==> src/rtl/mem_arbiter.sv <==
// ---------------------------------------------------------------------------
// mem_arbiter
//
// Two-requester arbiter in front of a single main-memory port. One request is
// granted at a time; its write enable, address and write data are latched at
// the grant, so the requester may change its inputs afterwards without effect.
// Writes complete without waiting on memory. Reads wait for mem_data_ready and
// give up with err=1 after TIMEOUT wait cycles. Ties are broken round-robin.
//
// Ports:
//   clk             single clock, rising-edge
//   reset_n         asynchronous active-low reset
//   req[1:0]        per-requester request (bit i = requester i)
//   we[1:0]         per-requester write enable (1 = write, 0 = read)
//   addr            requester i word address in slice i
//   wdata           requester i write data in slice i
//   ack[1:0]        one-cycle completion pulse to the served requester
//   rdata           read data, valid while ack is high
//   err             read timeout flag, valid while ack is high
//   busy            high whenever the FSM is not in IDLE
//   mem_write_en    write strobe to main memory (one cycle, during ISSUE)
//   mem_add         main-memory address
//   mem_data_in     main-memory write data
//   mem_data_out    main-memory read data
//   mem_data_ready  main memory has read data valid
// ---------------------------------------------------------------------------
module mem_arbiter #(
    parameter int ADDRESS_WIDTH = 32,
    parameter int DATA_WIDTH    = 32,
    parameter int TIMEOUT       = 16
) (
    input  logic                       clk,
    input  logic                       reset_n,
    input  logic [1:0]                 req,
    input  logic [1:0]                 we,
    input  logic [2*ADDRESS_WIDTH-1:0] addr,
    input  logic [2*DATA_WIDTH-1:0]    wdata,
    output logic [1:0]                 ack,
    output logic [DATA_WIDTH-1:0]      rdata,
    output logic                       err,
    output logic                       busy,
    output logic                       mem_write_en,
    output logic [ADDRESS_WIDTH-1:0]   mem_add,
    output logic [DATA_WIDTH-1:0]      mem_data_in,
    input  logic [DATA_WIDTH-1:0]      mem_data_out,
    input  logic                       mem_data_ready
);

    // The wait counter only has to reach TIMEOUT-1, so clog2(TIMEOUT) bits
    // suffice; a single bit is kept for the degenerate TIMEOUT=1 case.
    localparam int CNT_W = (TIMEOUT > 1) ? $clog2(TIMEOUT) : 1;
    localparam logic [CNT_W-1:0] WAIT_LAST = CNT_W'(TIMEOUT - 1);

    typedef enum logic [1:0] {
        IDLE,
        ISSUE,
        WAIT,
        RESP
    } state_t;

    state_t             state;
    state_t             state_next;

    logic               last_grant;
    logic               cur_id;
    logic               cur_we;
    logic [CNT_W-1:0]   wait_cnt;

    logic               grant_valid;
    logic               grant_id;
    logic               sel_we;
    logic [ADDRESS_WIDTH-1:0] sel_addr;
    logic [DATA_WIDTH-1:0]    sel_wdata;
    logic               wait_done;

    // Arbitration: a lone request wins outright; on a tie the requester that
    // was not served last time wins. The selected requester's fields are
    // muxed out here so the register block below only has to latch them.
    always_comb begin
        grant_valid = (state == IDLE) && (req != 2'b00);
        grant_id    = 1'b0;
        case (req)
            2'b01:   grant_id = 1'b0;
            2'b10:   grant_id = 1'b1;
            2'b11:   grant_id = ~last_grant;
            default: grant_id = 1'b0;
        endcase
        sel_we    = grant_id ? we[1] : we[0];
        sel_addr  = grant_id ? addr[2*ADDRESS_WIDTH-1:ADDRESS_WIDTH]
                             : addr[ADDRESS_WIDTH-1:0];
        sel_wdata = grant_id ? wdata[2*DATA_WIDTH-1:DATA_WIDTH]
                             : wdata[DATA_WIDTH-1:0];
    end

    // The last WAIT cycle before giving up is the one where the counter has
    // already counted TIMEOUT-1 unanswered cycles.
    assign wait_done = (wait_cnt == WAIT_LAST);

    assign busy = (state != IDLE);

    // State register; reset drops any in-flight transaction back to IDLE.
    always_ff @(posedge clk or negedge reset_n) begin
        if (!reset_n) begin
            state <= IDLE;
        end else begin
            state <= state_next;
        end
    end

    // Next-state logic. Writes skip WAIT because memory needs no handshake
    // for them; ready is only looked at while in WAIT so a level left over
    // from an earlier read cannot complete a new one early.
    always_comb begin
        state_next = state;
        case (state)
            IDLE: begin
                if (grant_valid) begin
                    state_next = ISSUE;
                end
            end
            ISSUE: begin
                state_next = cur_we ? RESP : WAIT;
            end
            WAIT: begin
                if (mem_data_ready || wait_done) begin
                    state_next = RESP;
                end
            end
            RESP: begin
                state_next = IDLE;
            end
            default: begin
                state_next = IDLE;
            end
        endcase
    end

    // Grant bookkeeping and the memory-side outputs. The latched address and
    // data double as mem_add/mem_data_in, so they are already presented on
    // the memory port throughout ISSUE; the write strobe lasts one cycle.
    always_ff @(posedge clk or negedge reset_n) begin
        if (!reset_n) begin
            last_grant   <= 1'b1;
            cur_id       <= 1'b0;
            cur_we       <= 1'b0;
            mem_add      <= '0;
            mem_data_in  <= '0;
            mem_write_en <= 1'b0;
        end else begin
            mem_write_en <= 1'b0;
            if (grant_valid) begin
                last_grant   <= grant_id;
                cur_id       <= grant_id;
                cur_we       <= sel_we;
                mem_add      <= sel_addr;
                mem_data_in  <= sel_wdata;
                mem_write_en <= sel_we;
            end
        end
    end

    // Wait counter: runs only while a read sits unanswered in WAIT and is
    // cleared everywhere else, so every read starts counting from zero.
    always_ff @(posedge clk or negedge reset_n) begin
        if (!reset_n) begin
            wait_cnt <= '0;
        end else if ((state == WAIT) && !mem_data_ready && !wait_done) begin
            wait_cnt <= wait_cnt + 1'b1;
        end else begin
            wait_cnt <= '0;
        end
    end

    // Response registers. rdata/err only change on the edge that enters
    // RESP, so they stay stable from one response to the next. A write
    // leaves rdata alone but clears err so a write ack never reports an
    // error. ack is registered from RESP, giving a single-cycle pulse.
    always_ff @(posedge clk or negedge reset_n) begin
        if (!reset_n) begin
            rdata <= '0;
            err   <= 1'b0;
            ack   <= 2'b00;
        end else begin
            if ((state == WAIT) && mem_data_ready) begin
                rdata <= mem_data_out;
                err   <= 1'b0;
            end else if ((state == WAIT) && wait_done) begin
                rdata <= '0;
                err   <= 1'b1;
            end else if ((state == ISSUE) && cur_we) begin
                err   <= 1'b0;
            end

            if (state == RESP) begin
                ack <= cur_id ? 2'b10 : 2'b01;
            end else begin
                ack <= 2'b00;
            end
        end
    end

endmodule

==> config.mk <==
export PLATFORM = asap7
export DESIGN_NAME = mem_arbiter
export DESIGN_NICKNAME = d
export VERILOG_FILES = /design/src/rtl/mem_arbiter.sv
export SDC_FILE = /design/constraint.sdc
export NUM_CORES = 1
export LEC_CHECK = 0
export ABC_AREA = 0
export CORE_UTILIZATION = 30
export CORNER = WC
export CTS_CLUSTER_SIZE = 25
export DETAILED_ROUTE_END_ITERATION = 10
export DONT_BUFFER_PORTS = 1
export HOLD_SLACK_MARGIN = 2.0
export MAX_ROUTING_LAYER = M5
export SYNTH_ARGS = -nofsm -noshare
export SYNTH_HDL_FRONTEND = slang
export SYNTH_SLANG_ARGS = --single-unit
export TNS_END_PERCENT = 50
==> constraint.sdc <==
# times in ps, capacitances in fF
create_clock -name clk -period 410 [get_ports clk]
set_input_delay 41 -clock clk [delete_from_list [all_inputs] [get_ports clk]]
set_output_delay 41 -clock clk [all_outputs]
set_load 1 [all_outputs]
==> results of run 1 <==
power groups by stage:
stage / Sequential (mW) / Combinational (mW) / Clock (mW)
6_report: 0.457 / 0.650 / 0.133
5_1_grt: 0.463 / 0.685 / 0.141
4_1_cts: 0.457 / 0.586 / 0.136
3_5_place_dp: 0.465 / 0.496 / 0
3_3_place_gp: 0.464 / 0.493 / 0
2_1_floorplan: 0.460 / 0.447 / 0
area by class of cell:
type | count | area [um2]
clock buffers | 12 | 1.24
clock inverters | 4 | 0.394
fillers | 1222 | 150
inverters | 105 | 4.59
multi-input cells | 291 | 30.3
flip-flops and latches | 109 | 41.3
well taps | 120 | 3.50
tie cells | 109 | 4.77
repair buffers | 363 | 27.2
worst max-delay path: cells and delay by family, from the launching register on:
kind,cells,cell delay [ps]
buffers and inverters,3,128
DFF,1,122
AOI/OAI and AO/OA,2,70
and+or+nand+nor,1,50
worst min-delay path by stage:
stage,startpoint,end,slack [ps],depth (start not counted)
6_report,wdata[48],mem_data_in[16],0.3,3
5_1_grt,addr[62],mem_add[30],-7,3
4_1_cts,mem_data_out[0],rdata[0],-39,2
3_5_place_dp,reset_n,rdata[16],18,0
3_3_place_gp,reset_n,rdata[16],18,0
2_1_floorplan,reset_n,last_grant,-2,0
layout by cell type, fill, tap and decap left out, drive strengths merged, types with 2 or more instances in the layout:
| cell | n |
|---|---|
| AND2 | 67 |
| AND3 | 38 |
| AO21 | 98 |
| BUF | 375 |
| DFFASRHQN | 109 |
| INV | 109 |
| NAND2 | 3 |
| NOR2 | 3 |
| OA21 | 3 |
| OA22 | 64 |
| OAI21 | 2 |
| OAI22 | 2 |
| OR3 | 4 |
| TIEHI | 109 |
| XOR2 | 2 |
synth_stat cells:
| cell type | n | area share (%) |
|---|---|---|
| NAND2x1_ASAP7_75t_R | 2 | 0.22 |
| AOI21x1_ASAP7_75t_R | 1 | 0.15 |
| NOR2x1_ASAP7_75t_R | 2 | 0.22 |
| OA22x2_ASAP7_75t_R | 64 | 12 |
| DFFASRHQNx1_ASAP7_75t_R | 109 | 52 |
| OR4x1_ASAP7_75t_R | 1 | 0.13 |
| AND3x1_ASAP7_75t_R | 38 | 4.2 |
| TIEHIx1_ASAP7_75t_R | 1 | 0.055 |
| BUFx6f_ASAP7_75t_R | 10 | 1.8 |
| NOR2x2_ASAP7_75t_R | 1 | 0.18 |
| AOI211x1_ASAP7_75t_R | 1 | 0.22 |
| OA211x2_ASAP7_75t_R | 1 | 0.15 |
| OAI22x1_ASAP7_75t_R | 2 | 0.37 |
| BUFx2_ASAP7_75t_R | 29 | 2.6 |
| OAI21x1_ASAP7_75t_R | 2 | 0.29 |
| AO21x1_ASAP7_75t_R | 69 | 7.6 |
| AO21x2_ASAP7_75t_R | 29 | 3.7 |
| OR3x2_ASAP7_75t_R | 1 | 0.13 |
| OR2x2_ASAP7_75t_R | 1 | 0.11 |
| NAND2x2_ASAP7_75t_R | 1 | 0.18 |
| OR3x1_ASAP7_75t_R | 3 | 0.33 |
| AND2x2_ASAP7_75t_R | 67 | 7.3 |
| XOR2x2_ASAP7_75t_R | 2 | 0.40 |
| OA21x2_ASAP7_75t_R | 3 | 0.38 |
| INVx1_ASAP7_75t_R | 105 | 5.8 |
stage by stage:
step	cell area (um2)	util, %
finish	113	43.0
global route	113	43.0
CTS	99.7	37.9
detailed placement	86.6	32.9
global placement	86.6	32.9
floorplan	84.5	-
routing by layer:
layer	vias to the layer above	wire [um]
M1	2554	-
M2	3656	802
M3	625	1000
M4	149	347
M5	0	135
M6	0	0
M7	-	0
sequential cells by signal (all words and copies together), names as in the netlist:
signal / count
ack: 2
cur_id: 1
cur_we: 1
err: 1
last_grant: 1
mem_add: 32
mem_data_in: 32
mem_write_en: 1
rdata: 32
state: 2
wait_cnt: 4
cells by family after synthesis:
logic type                Yosys count  synth area share, %
xor gates and xnor gates            2                0.402
AOI/OAI and AO/OA                 172                 24.5
DFF                               109                 51.8
and+or+nand+nor                   117                 13.0
buffers and inverters             144                 10.2
other                               1               0.0548
repair_timing:
action | in CTS | in global routing
setup endpoints to repair | 0 | 2
setup buffers | 0 | 0
hold endpoints to repair | 214 | 106
hold buffers | 156 | 186
==> results.md, run 1 <==
- Floorplan die area: approximately 340 um2
- Root Buffer: BUFx4_ASAP7_75t_R
- Headroom to the max-slew limit: between 40% and 50%
- Clock network latency to the later pin of the worst-skew pair: 99 ps
- Drt pass-1 iters: 4
- Critical register-to-register path startpoint: last_grant
- Number of violations of the max-capacitance limit: 0
- Remaining routing DRC violations: 0
- Crit path largest cell delay: about 120 ps
- Largest fanout of any net on the critical path: 26
- Setup-violating endpoint count in the final report: 0
- Share of layout cells above drive strength 1: roughly 55%
- Count of state elements after synthesis: approximately 110
- Power share of the combinational group: a little over half
- Crit-path slowest cell: DFFASRHQNx1_ASAP7_75t_R
- Nets@finish: between 1000 and 1500
- Cell Chain, Critical Path: OAI21x1 -> BUFx3 -> AND2x2 -> BUFx2 -> OA22x2 -> BUFx2
- Crit Path Category: flip-flop to flip-flop
- Placer Congestion: between 0.6 and 0.7
- Area delta synth->final: 42.0%
- Final HPWL from detailed placement: approximately 1400 um
- Drt first-iter violations: between 200 and 250
- Cell Count, Final, Fillers Out: ~1100
- Overall Global Routing Usage: under 10%
- Largest clock skew in the final design: about 7.5 ps
- Most used cell along the critical path: BUFx2_ASAP7_75t_R
- Reg-to-Reg End: mem_add[15]
- Internal power: slightly above 0.8 mW
- Unrepaired setup endpoints after global routing: no
- Count of warnings emitted by yosys: 1
- Deepest clock path buffer count: 2
- Critical path data required time: between 400 and 500 ps
- M2 GRT Util: between 15 and 20%
- Clock sink total: about 110
- Post-synthesis instance total: between 500 and 600
- Path depth of the worst reg2reg path: 6
- Maximum number of pins on one net before global-route repair: 85
- Net switching fraction of the power: between 30% and 40%
- Clk network pwr share: a little over a tenth
- Worst setup startpoint: last_grant
- Fin. max-slew vios: 0
- TritonCTS clock tree: done
- Global routing usage on M3: 11.9%
- Total via count in the routed design: approximately 7000
- Global-route wire length before repair: between 3000 and 4000 um
- Distinct cell type count after synthesis: 25
- Max frequency: around 2.5 GHz
- Post-synthesis cell area: 79.8 um2
- Placeable core region: approximately 260 um2
- Worst supply voltage drop on vdd: 3.69 mV
- Starting density of the core: a little over 30%
- Arrival time at the worst endpoint: around 470 ps
- Setup slack at placement: ~25 ps
- Via count of the first global-routing pass: ~5800
- Setup crit end: mem_add[15]
- Post-detailed-route count of antenna-violating nets: 0
- Cell Count Post-Placement: about 760
- Proportion of synthesized chip area in sequential cells: between 50% and 60%
- Capturing element type of the critical path: flip-flop
- Worst Hold Margin: 0.271 ps
- Final number of hold-violating endpoints: 0
- Switching power total: around 0.42 mW
- Areal power density over the cells: about 11000 nW/um2
- Number of buffers created by CTS: 9
- Leakage power: ~1100 nW
- Site Rows: 60
- Ratio of final minimum period to clock period: between 90% and 100%
- Final setup margin: between 10 and 15 ps
- Pin slew with the least headroom to its limit: between 150 and 200 ps
- Outcome: finished, final reports clean
- Final Power: 1.24 mW
- Synth Area per Inst: 0.146 um2
- Via count normalized by instance count: between 6 and 7
- Class of the tightest hold or removal check: input port to flip-flop
- Number of port buffers: 0
- Register-to-Register Setup Slack: around 13 ps
- Minimum clock period: approximately 400 ps
- Layer with the highest usage after global routing: M2
- Final wirelength: 2290 um
- Post-DR wirelength/cell: ~2.1 um
- Ant. Diodes: 0
- Total negative setup slack: 0 ps
- GRT Residual Overflow: 0
- Die X-Extent: 18.3 um
- M4 GRT Util: between 4 and 5%
- Count of boundary I/O pins: about 270
- Seq pwr share: between 30% and 40%
- Nature of the critical path startpoint: flip-flop
- Worst-path clk slew: 49 ps
- Overall die height: 18.3 um
- CTS H-Tree Depth: 3
Note: power is estimated with default switching activity, not from simulation.
==> inputs of run 2 (changes only) <==
CAP_MARGIN = 25   (was default)
PLACE_DENSITY = 0.56   (was default)
==> results.md, run 2 (synthesized netlist as in run 1, its figures left out) <==
- GRT Residual Overflow: 0 (unchanged)
- Nature of the critical path startpoint: flip-flop
- Overall Global Routing Usage: 9.51% (about the same)
- Crit-path slowest cell: DFFASRHQNx1_ASAP7_75t_R
- Register-to-Register Setup Slack: -3 ps (-16 ps)
- Switching power total: 0.399 mW (-4.0%)
- Number of port buffers: 0 (unchanged)
- Worst Hold Margin: 0.553 ps (+0.282 ps)
- Critical path data required time: 483 ps (-3 ps)
- Cell Count, Final, Fillers Out: 1110 (-0.27%)
- Cell area after layout: 113 um2 (about the same)
- Top Registers: mem_add x32, mem_data_in x32, rdata x32
- Crit path max-delay family: flip-flops
- Site Rows: 60 (unchanged)
- Share of layout cells above drive strength 1: 55.3% (about the same)
- Overall die height: 18.3 um (unchanged)
- Nets@finish: 1152 (-0.26%)
- Standard cell area after detailed placement: 86.1 um2 (-0.57%)
- Ant. Diodes: 0 (unchanged)
- Count of boundary I/O pins: 268 (unchanged)
- Global-route wire length before repair: 3130 um (about the same)
- Total via count in the routed design: 7035 (+0.73%)
- Crit Path Category: flip-flop to flip-flop
- Number of buffers created by CTS: 9 (unchanged)
- Capturing element type of the critical path: flip-flop
- Remaining routing DRC violations: 0 (unchanged)
- Area delta synth->final: 42.0% (about the same)
- Final HPWL from detailed placement: 1450 um (+1.8%)
- TritonCTS clock tree: done
- Outcome: finished, violations left
- Max frequency: 2.42 GHz (-3.9%)
- Largest clock skew in the final design: 8.28 ps (+0.800 ps)
- Largest fanout of any net on the critical path: 53 (+100%)
- Post-detailed-route count of antenna-violating nets: 0 (unchanged)
- CTS H-Tree Depth: 3 (unchanged)
- Final wirelength: 2360 um (+2.8%)
- Setup-violating endpoint count in the final report: 5 (+5)
- Post-DR wirelength/cell: 2.12 um (+3.1%)
- Via count of the first global-routing pass: 5731 (-0.92%)
- Root Buffer: BUFx4_ASAP7_75t_R
- Floorplan die area: 335 um2 (unchanged)
- Cell Chain, Critical Path: NAND2x2 -> OR2x2 -> BUFx6f -> AO21x1 -> OA22x2
- Deepest clock path buffer count: 2 (unchanged)
- Headroom to the max-slew limit: 38.9% (-2.1 points)
- Net switching fraction of the power: 34.5% (+0.98 points)
- Most common library cell in the layout ignoring fill and taps: BUFx2_ASAP7_75t_R
- Clk network pwr share: 11.3% (+0.6 points)
- Class of the tightest hold or removal check: input port to flip-flop
- Drt pass-1 iters: 4 (unchanged)
- Areal power density over the cells: 10200 nW/um2 (-6.7%)
- Leakage power: 1090 nW (-0.16%)
- Seq pwr share: 39.6% (+2.7 points)
- Power share of the combinational group: 49.1% (-3.3 points)
- Fill cells: 1154 (-5.6%)
- Drt first-iter violations: 169 (-22%)
- Buffering stage count on the worst path with inverters included: 1 (-2)
- Internal power: 0.757 mW (-8.1%)
- Fin. max-slew vios: 0 (unchanged)
- Minimum clock period: 413 ps (+16.0 ps)
- Pin slew with the least headroom to its limit: 196 ps (+6.75 ps)
- Number of violations of the max-capacitance limit: 0 (unchanged)
- Worst supply voltage drop on vdd: 3.80 mV (+2.8%)
- Cell Count Post-Placement: 750 (-0.66%)
- Clock network latency to the later pin of the worst-skew pair: 99 ps (about the same)
- Placer Congestion: 0.595 (-2.2%)
- Worst-path clk slew: 51 ps (+2 ps)
- Placeable core region: 263 um2 (unchanged)
- Most frequent cells in the layout: 349 x BUFx2_ASAP7_75t_R, 109 x DFFASRHQNx1_ASAP7_75t_R, 109 x TIEHIx1_ASAP7_75t_R
- Fin util: 43.0% (about the same)
- Violations in the final reports: negative setup slack
- Crit path largest cell delay: 132 ps (+10 ps)
- Clock sink total: 109 (unchanged)
- Ratio of final minimum period to clock period: 101% (+3.9 points)
- Maximum number of pins on one net before global-route repair: 67 (-21%)
- Final setup margin: -2.65 ps (-16.0 ps)
- Arrival time at the worst endpoint: 486 ps (+13 ps)
- Die X-Extent: 18.3 um (unchanged)
- Starting density of the core: 30.3% (unchanged)
- Final number of hold-violating endpoints: 0 (unchanged)
- Via count normalized by instance count: 6.34 (+1.0%)
## run 2: through the flow
step	setup slack, ps	TNS [ps]	total power, mW
after CTS	6.01	0	1.13
after global placement	36.8	0	0.952
after global routing	-15.2	-208	1.20
after detailed placement	30.9	0	0.961
final	-2.65	-8.89	1.16
after floorplan	44.4	0	0.907
## run 2: worst paths after layout
check,start,cells after the start,endpoint
min in group asynchronous,reset_n,4,rdata[19]
max,state[0],5,mem_add[3]
min,wdata[47],3,mem_data_in[15]
max reg2reg,state[0],5,mem_add[3]
max in group asynchronous,reset_n,5,mem_add[27]
min reg2reg,cur_id,1,ack[0]
## run 2: layer usage
metal,track usage [%],vias to the layer above,wire length (um)
M6,-,0,0
M3,13.0,674,1060
M7,-,-,0
M2,16.1,3668,827
M1,-,2548,-
M5,2.99,0,142
M4,4.28,145,328
## run 2: layout make-up
class / instances / area (um2) / share of cell area, %
Sequential cell: 109 / 41.3 / 36.5
Multi-Input combinational cell: 291 / 30.3 / 26.7
Timing Repair Buffer: 360 / 27.0 / 23.8
Tie cell: 109 / 4.77 / 4.21
Inverter: 105 / 4.61 / 4.07
Tap cell: 120 / 3.50 / 3.09
Clock buffer: 10 / 1.09 / 0.965
Clock inverter: 6 / 0.773 / 0.682
## run 2: repair_timing
action	4_1_cts	5_1_grt
setup buffers	0	3
hold buffers	155	186
endpoints found under the hold margin	214	104
endpoints found under the setup margin	0	9
## run 2: power groups by stage
stage / registers [mW] / clock network [mW] / logic [mW]
2_1_floorplan: 0.460 / 0 / 0.447
3_3_place_gp: 0.466 / 0 / 0.486
3_5_place_dp: 0.467 / 0 / 0.494
4_1_cts: 0.458 / 0.135 / 0.534
5_1_grt: 0.464 / 0.142 / 0.598
6_report: 0.458 / 0.131 / 0.568
## run 2: tightest hold or removal path, stage by stage
cell	delay (ps)
BUFx2_ASAP7_75t_R	24
AO21x1_ASAP7_75t_R	30
OA22x2_ASAP7_75t_R	37
==> inputs of run 3 (changes only) <==
BUFFER_PORTS_ARGS = -buffer_cell BUFx2_ASAP7_75t_R   (was default)
DONT_BUFFER_PORTS = default   (was 1)
PLACE_DENSITY = 0.65   (was 0.56)
==> results.md, run 3 (synthesized netlist as in run 1, its figures left out) <==
- Outcome: finished, final reports clean
- Number of buffers created by CTS: 9 (unchanged)
- Worst-path clk slew: 49 ps (-2 ps)
- Global-route wire length before repair: 3580 um (+14%)
- Pin slew with the least headroom to its limit: 202 ps (+6.85 ps)
- CTS H-Tree Depth: 3 (unchanged)
- Via count of the first global-routing pass: 7156 (+25%)
- Placeable core region: 263 um2 (unchanged)
- Minimum clock period: 396 ps (-16.8 ps)
- Final HPWL from detailed placement: 1580 um (+9.2%)
- Final number of hold-violating endpoints: 0 (unchanged)
- Final Power: 1.31 mW (+13%)
- Unrepaired setup endpoints after global routing: no
- Final wirelength: 2280 um (-3.3%)
- Starting density of the core: 30.3% (unchanged)
- Worst supply voltage drop on vdd: 4.19 mV (+11%)
- Cell Chain, Critical Path: NAND2x2 -> OR2x2 -> BUFx6f -> AO21x1 -> OA22x2 -> BUFx2
- Worst-case hold path end point: wait_cnt[3]
- Headroom to the max-slew limit: 36.8% (-2.1 points)
- Routed wire length on M3: 1020 um (-3.6%)
- Setup-violating endpoint count in the final report: 0 (-5)
- Die X-Extent: 18.3 um (unchanged)
- GRT Residual Overflow: 0 (unchanged)
- Overall Global Routing Usage: 10.7% (+1.1 points)
- Capturing element type of the critical path: flip-flop
- Class of the tightest hold or removal check: input port to flip-flop
- Maximum number of pins on one net before global-route repair: 52 (-22%)
- Overall die height: 18.3 um (unchanged)
- Nets@finish: 1281 (+11%)
- Site Rows: 60 (unchanged)
- Drt pass-1 iters: 3 (-1)
- Nature of the critical path startpoint: flip-flop
- Path depth of the worst reg2reg path: 6 (+1)
- Top layer reached by signal wires: M5
- Placer Congestion: 0.579 (-2.7%)
- TritonCTS clock tree: done
- Remaining routing DRC violations: 0 (unchanged)
- Crit Path Category: flip-flop to flip-flop
- Final setup margin: 14.2 ps (+16.8 ps)
- Number of gates resized after cts: 0
- Crit path largest cell delay: 126 ps (-6 ps)
- Post-DR wirelength/cell: 1.84 um (-13%)
- Ant. Diodes: 0 (unchanged)
- Most common library cell in the layout ignoring fill and taps: BUFx2_ASAP7_75t_R
- Critical register-to-register path startpoint: state[0]
- Total via count in the routed design: 7366 (+4.7%)
- Setup slack at placement: 33.5 ps (+2.62 ps)
- Hold Crit Depth: 4 (+1)
- Arrival time at the worst endpoint: 470 ps (-16 ps)
- Crit-path slowest cell: DFFASRHQNx1_ASAP7_75t_R
- Areal power density over the cells: 10700 nW/um2 (+4.3%)
- Fin. max-slew vios: 0 (unchanged)
- Most frequent cells in the layout: 474 x BUFx2_ASAP7_75t_R, 109 x DFFASRHQNx1_ASAP7_75t_R, 109 x TIEHIx1_ASAP7_75t_R
- Deepest clock path buffer count: 2 (unchanged)
- Share of layout cells above drive strength 1: 60.3% (+5.1 points)
- Root Buffer: BUFx4_ASAP7_75t_R
- Startpoint of the tightest hold check path: mem_data_ready
- Largest fanout of any net on the critical path: 22 (-58%)
- Register-to-Register Setup Slack: 14 ps (+17 ps)
- Ratio of final minimum period to clock period: 96.5% (-4.1 points)
- Clock sink total: 109 (unchanged)
- Via count normalized by instance count: 5.95 (-6.2%)
- M2 layer wirelength in the final routing: 874 um (+5.7%)
- Leakage power: 1200 nW (+10%)
- Drt first-iter violations: 138 (-18%)
- Number of port buffers: 267 (+267)
- Largest clock skew in the final design: 7.77 ps (-0.504 ps)
- Count of boundary I/O pins: 268 (unchanged)
- Max frequency: 2.53 GHz (+4.3%)
- Critical path data required time: 484 ps (about the same)
- M4 routed wirelength: 266 um (-19%)
- Fin util: 46.6% (+3.6 points)
- Clock network latency to the later pin of the worst-skew pair: 100 ps (about the same)
- Total negative setup slack: 0 ps (+8.89 ps)
- Floorplan die area: 335 um2 (unchanged)
- Top Registers: mem_add x32, mem_data_in x32, rdata x32
- Fill cells: 1313 (+14%)
- Area delta synth->final: 53.8%
- Reg-to-Reg End: mem_data_in[29]
- Number of violations of the max-capacitance limit: 0 (unchanged)
- Post-detailed-route count of antenna-violating nets: 0 (unchanged)
run 3: final cells by class:
cell class | instances | area, um2 | share of cell area [%]
tie cells | 109 | 4.77 | 3.89
well taps | 120 | 3.50 | 2.85
multi-input cells | 291 | 30.3 | 24.7
repair buffers | 489 | 36.4 | 29.7
inverters | 105 | 4.59 | 3.74
clock buffers | 10 | 1.09 | 0.891
clock inverters | 6 | 0.758 | 0.618
flip-flops and latches | 109 | 41.3 | 33.7
run 3: metrics by stage:
stage / std cells / area, um2 / hold slack, ps
2_1_floorplan: 653 / 84.5 / -1.84
3_3_place_gp: 1024 / 106 / 63.9
3_5_place_dp: 1024 / 106 / 63.6
4_1_cts: 1235 / 122 / 2.34
5_1_grt: 1239 / 123 / 8.37
6_report: 1239 / 123 / 10.8
run 3: power breakdown:
part           leakage, nW  internal, mW  switching (mW)
combinational          905         0.413           0.305
sequential             268         0.420          0.0365
clock                 27.1        0.0446          0.0875
total                 1200         0.877           0.429
run 3: critical path, delay by kind of cell (launching register included):
family | cells | cell delay [ps]
flops | 1 | 126
simple gates | 2 | 89
buf+inv | 2 | 78
compound gates | 2 | 68
run 3: worst max path at each step:
stage	from	slack, ps	end
6_report	state[0]	14	mem_data_in[29]
2_1_floorplan	wait_cnt[0]	44	rdata[22]
3_3_place_gp	state[1]	36	mem_data_in[24]
5_1_grt	state[0]	4	mem_add[26]
3_5_place_dp	state[1]	33	mem_data_in[8]
4_1_cts	state[1]	5	mem_add[30]
run 3: timing repair:
| action | 4_1_cts | 5_1_grt |
|---|---|---|
| hold buffers | 195 | 1 |
| hold endpoints to repair | 127 | 18 |
| setup buffers | 0 | 3 |
| setup endpoints to repair | 0 | 40 |
run 3: routing by layer:
layer | up-vias | global-route usage [%]
M5 | 0 | 3.01
M6 | 0 | -
M3 | 559 | 15.1
M2 | 3854 | 18.9
M7 | - | -
M4 | 147 | 3.34
M1 | 2806 | -
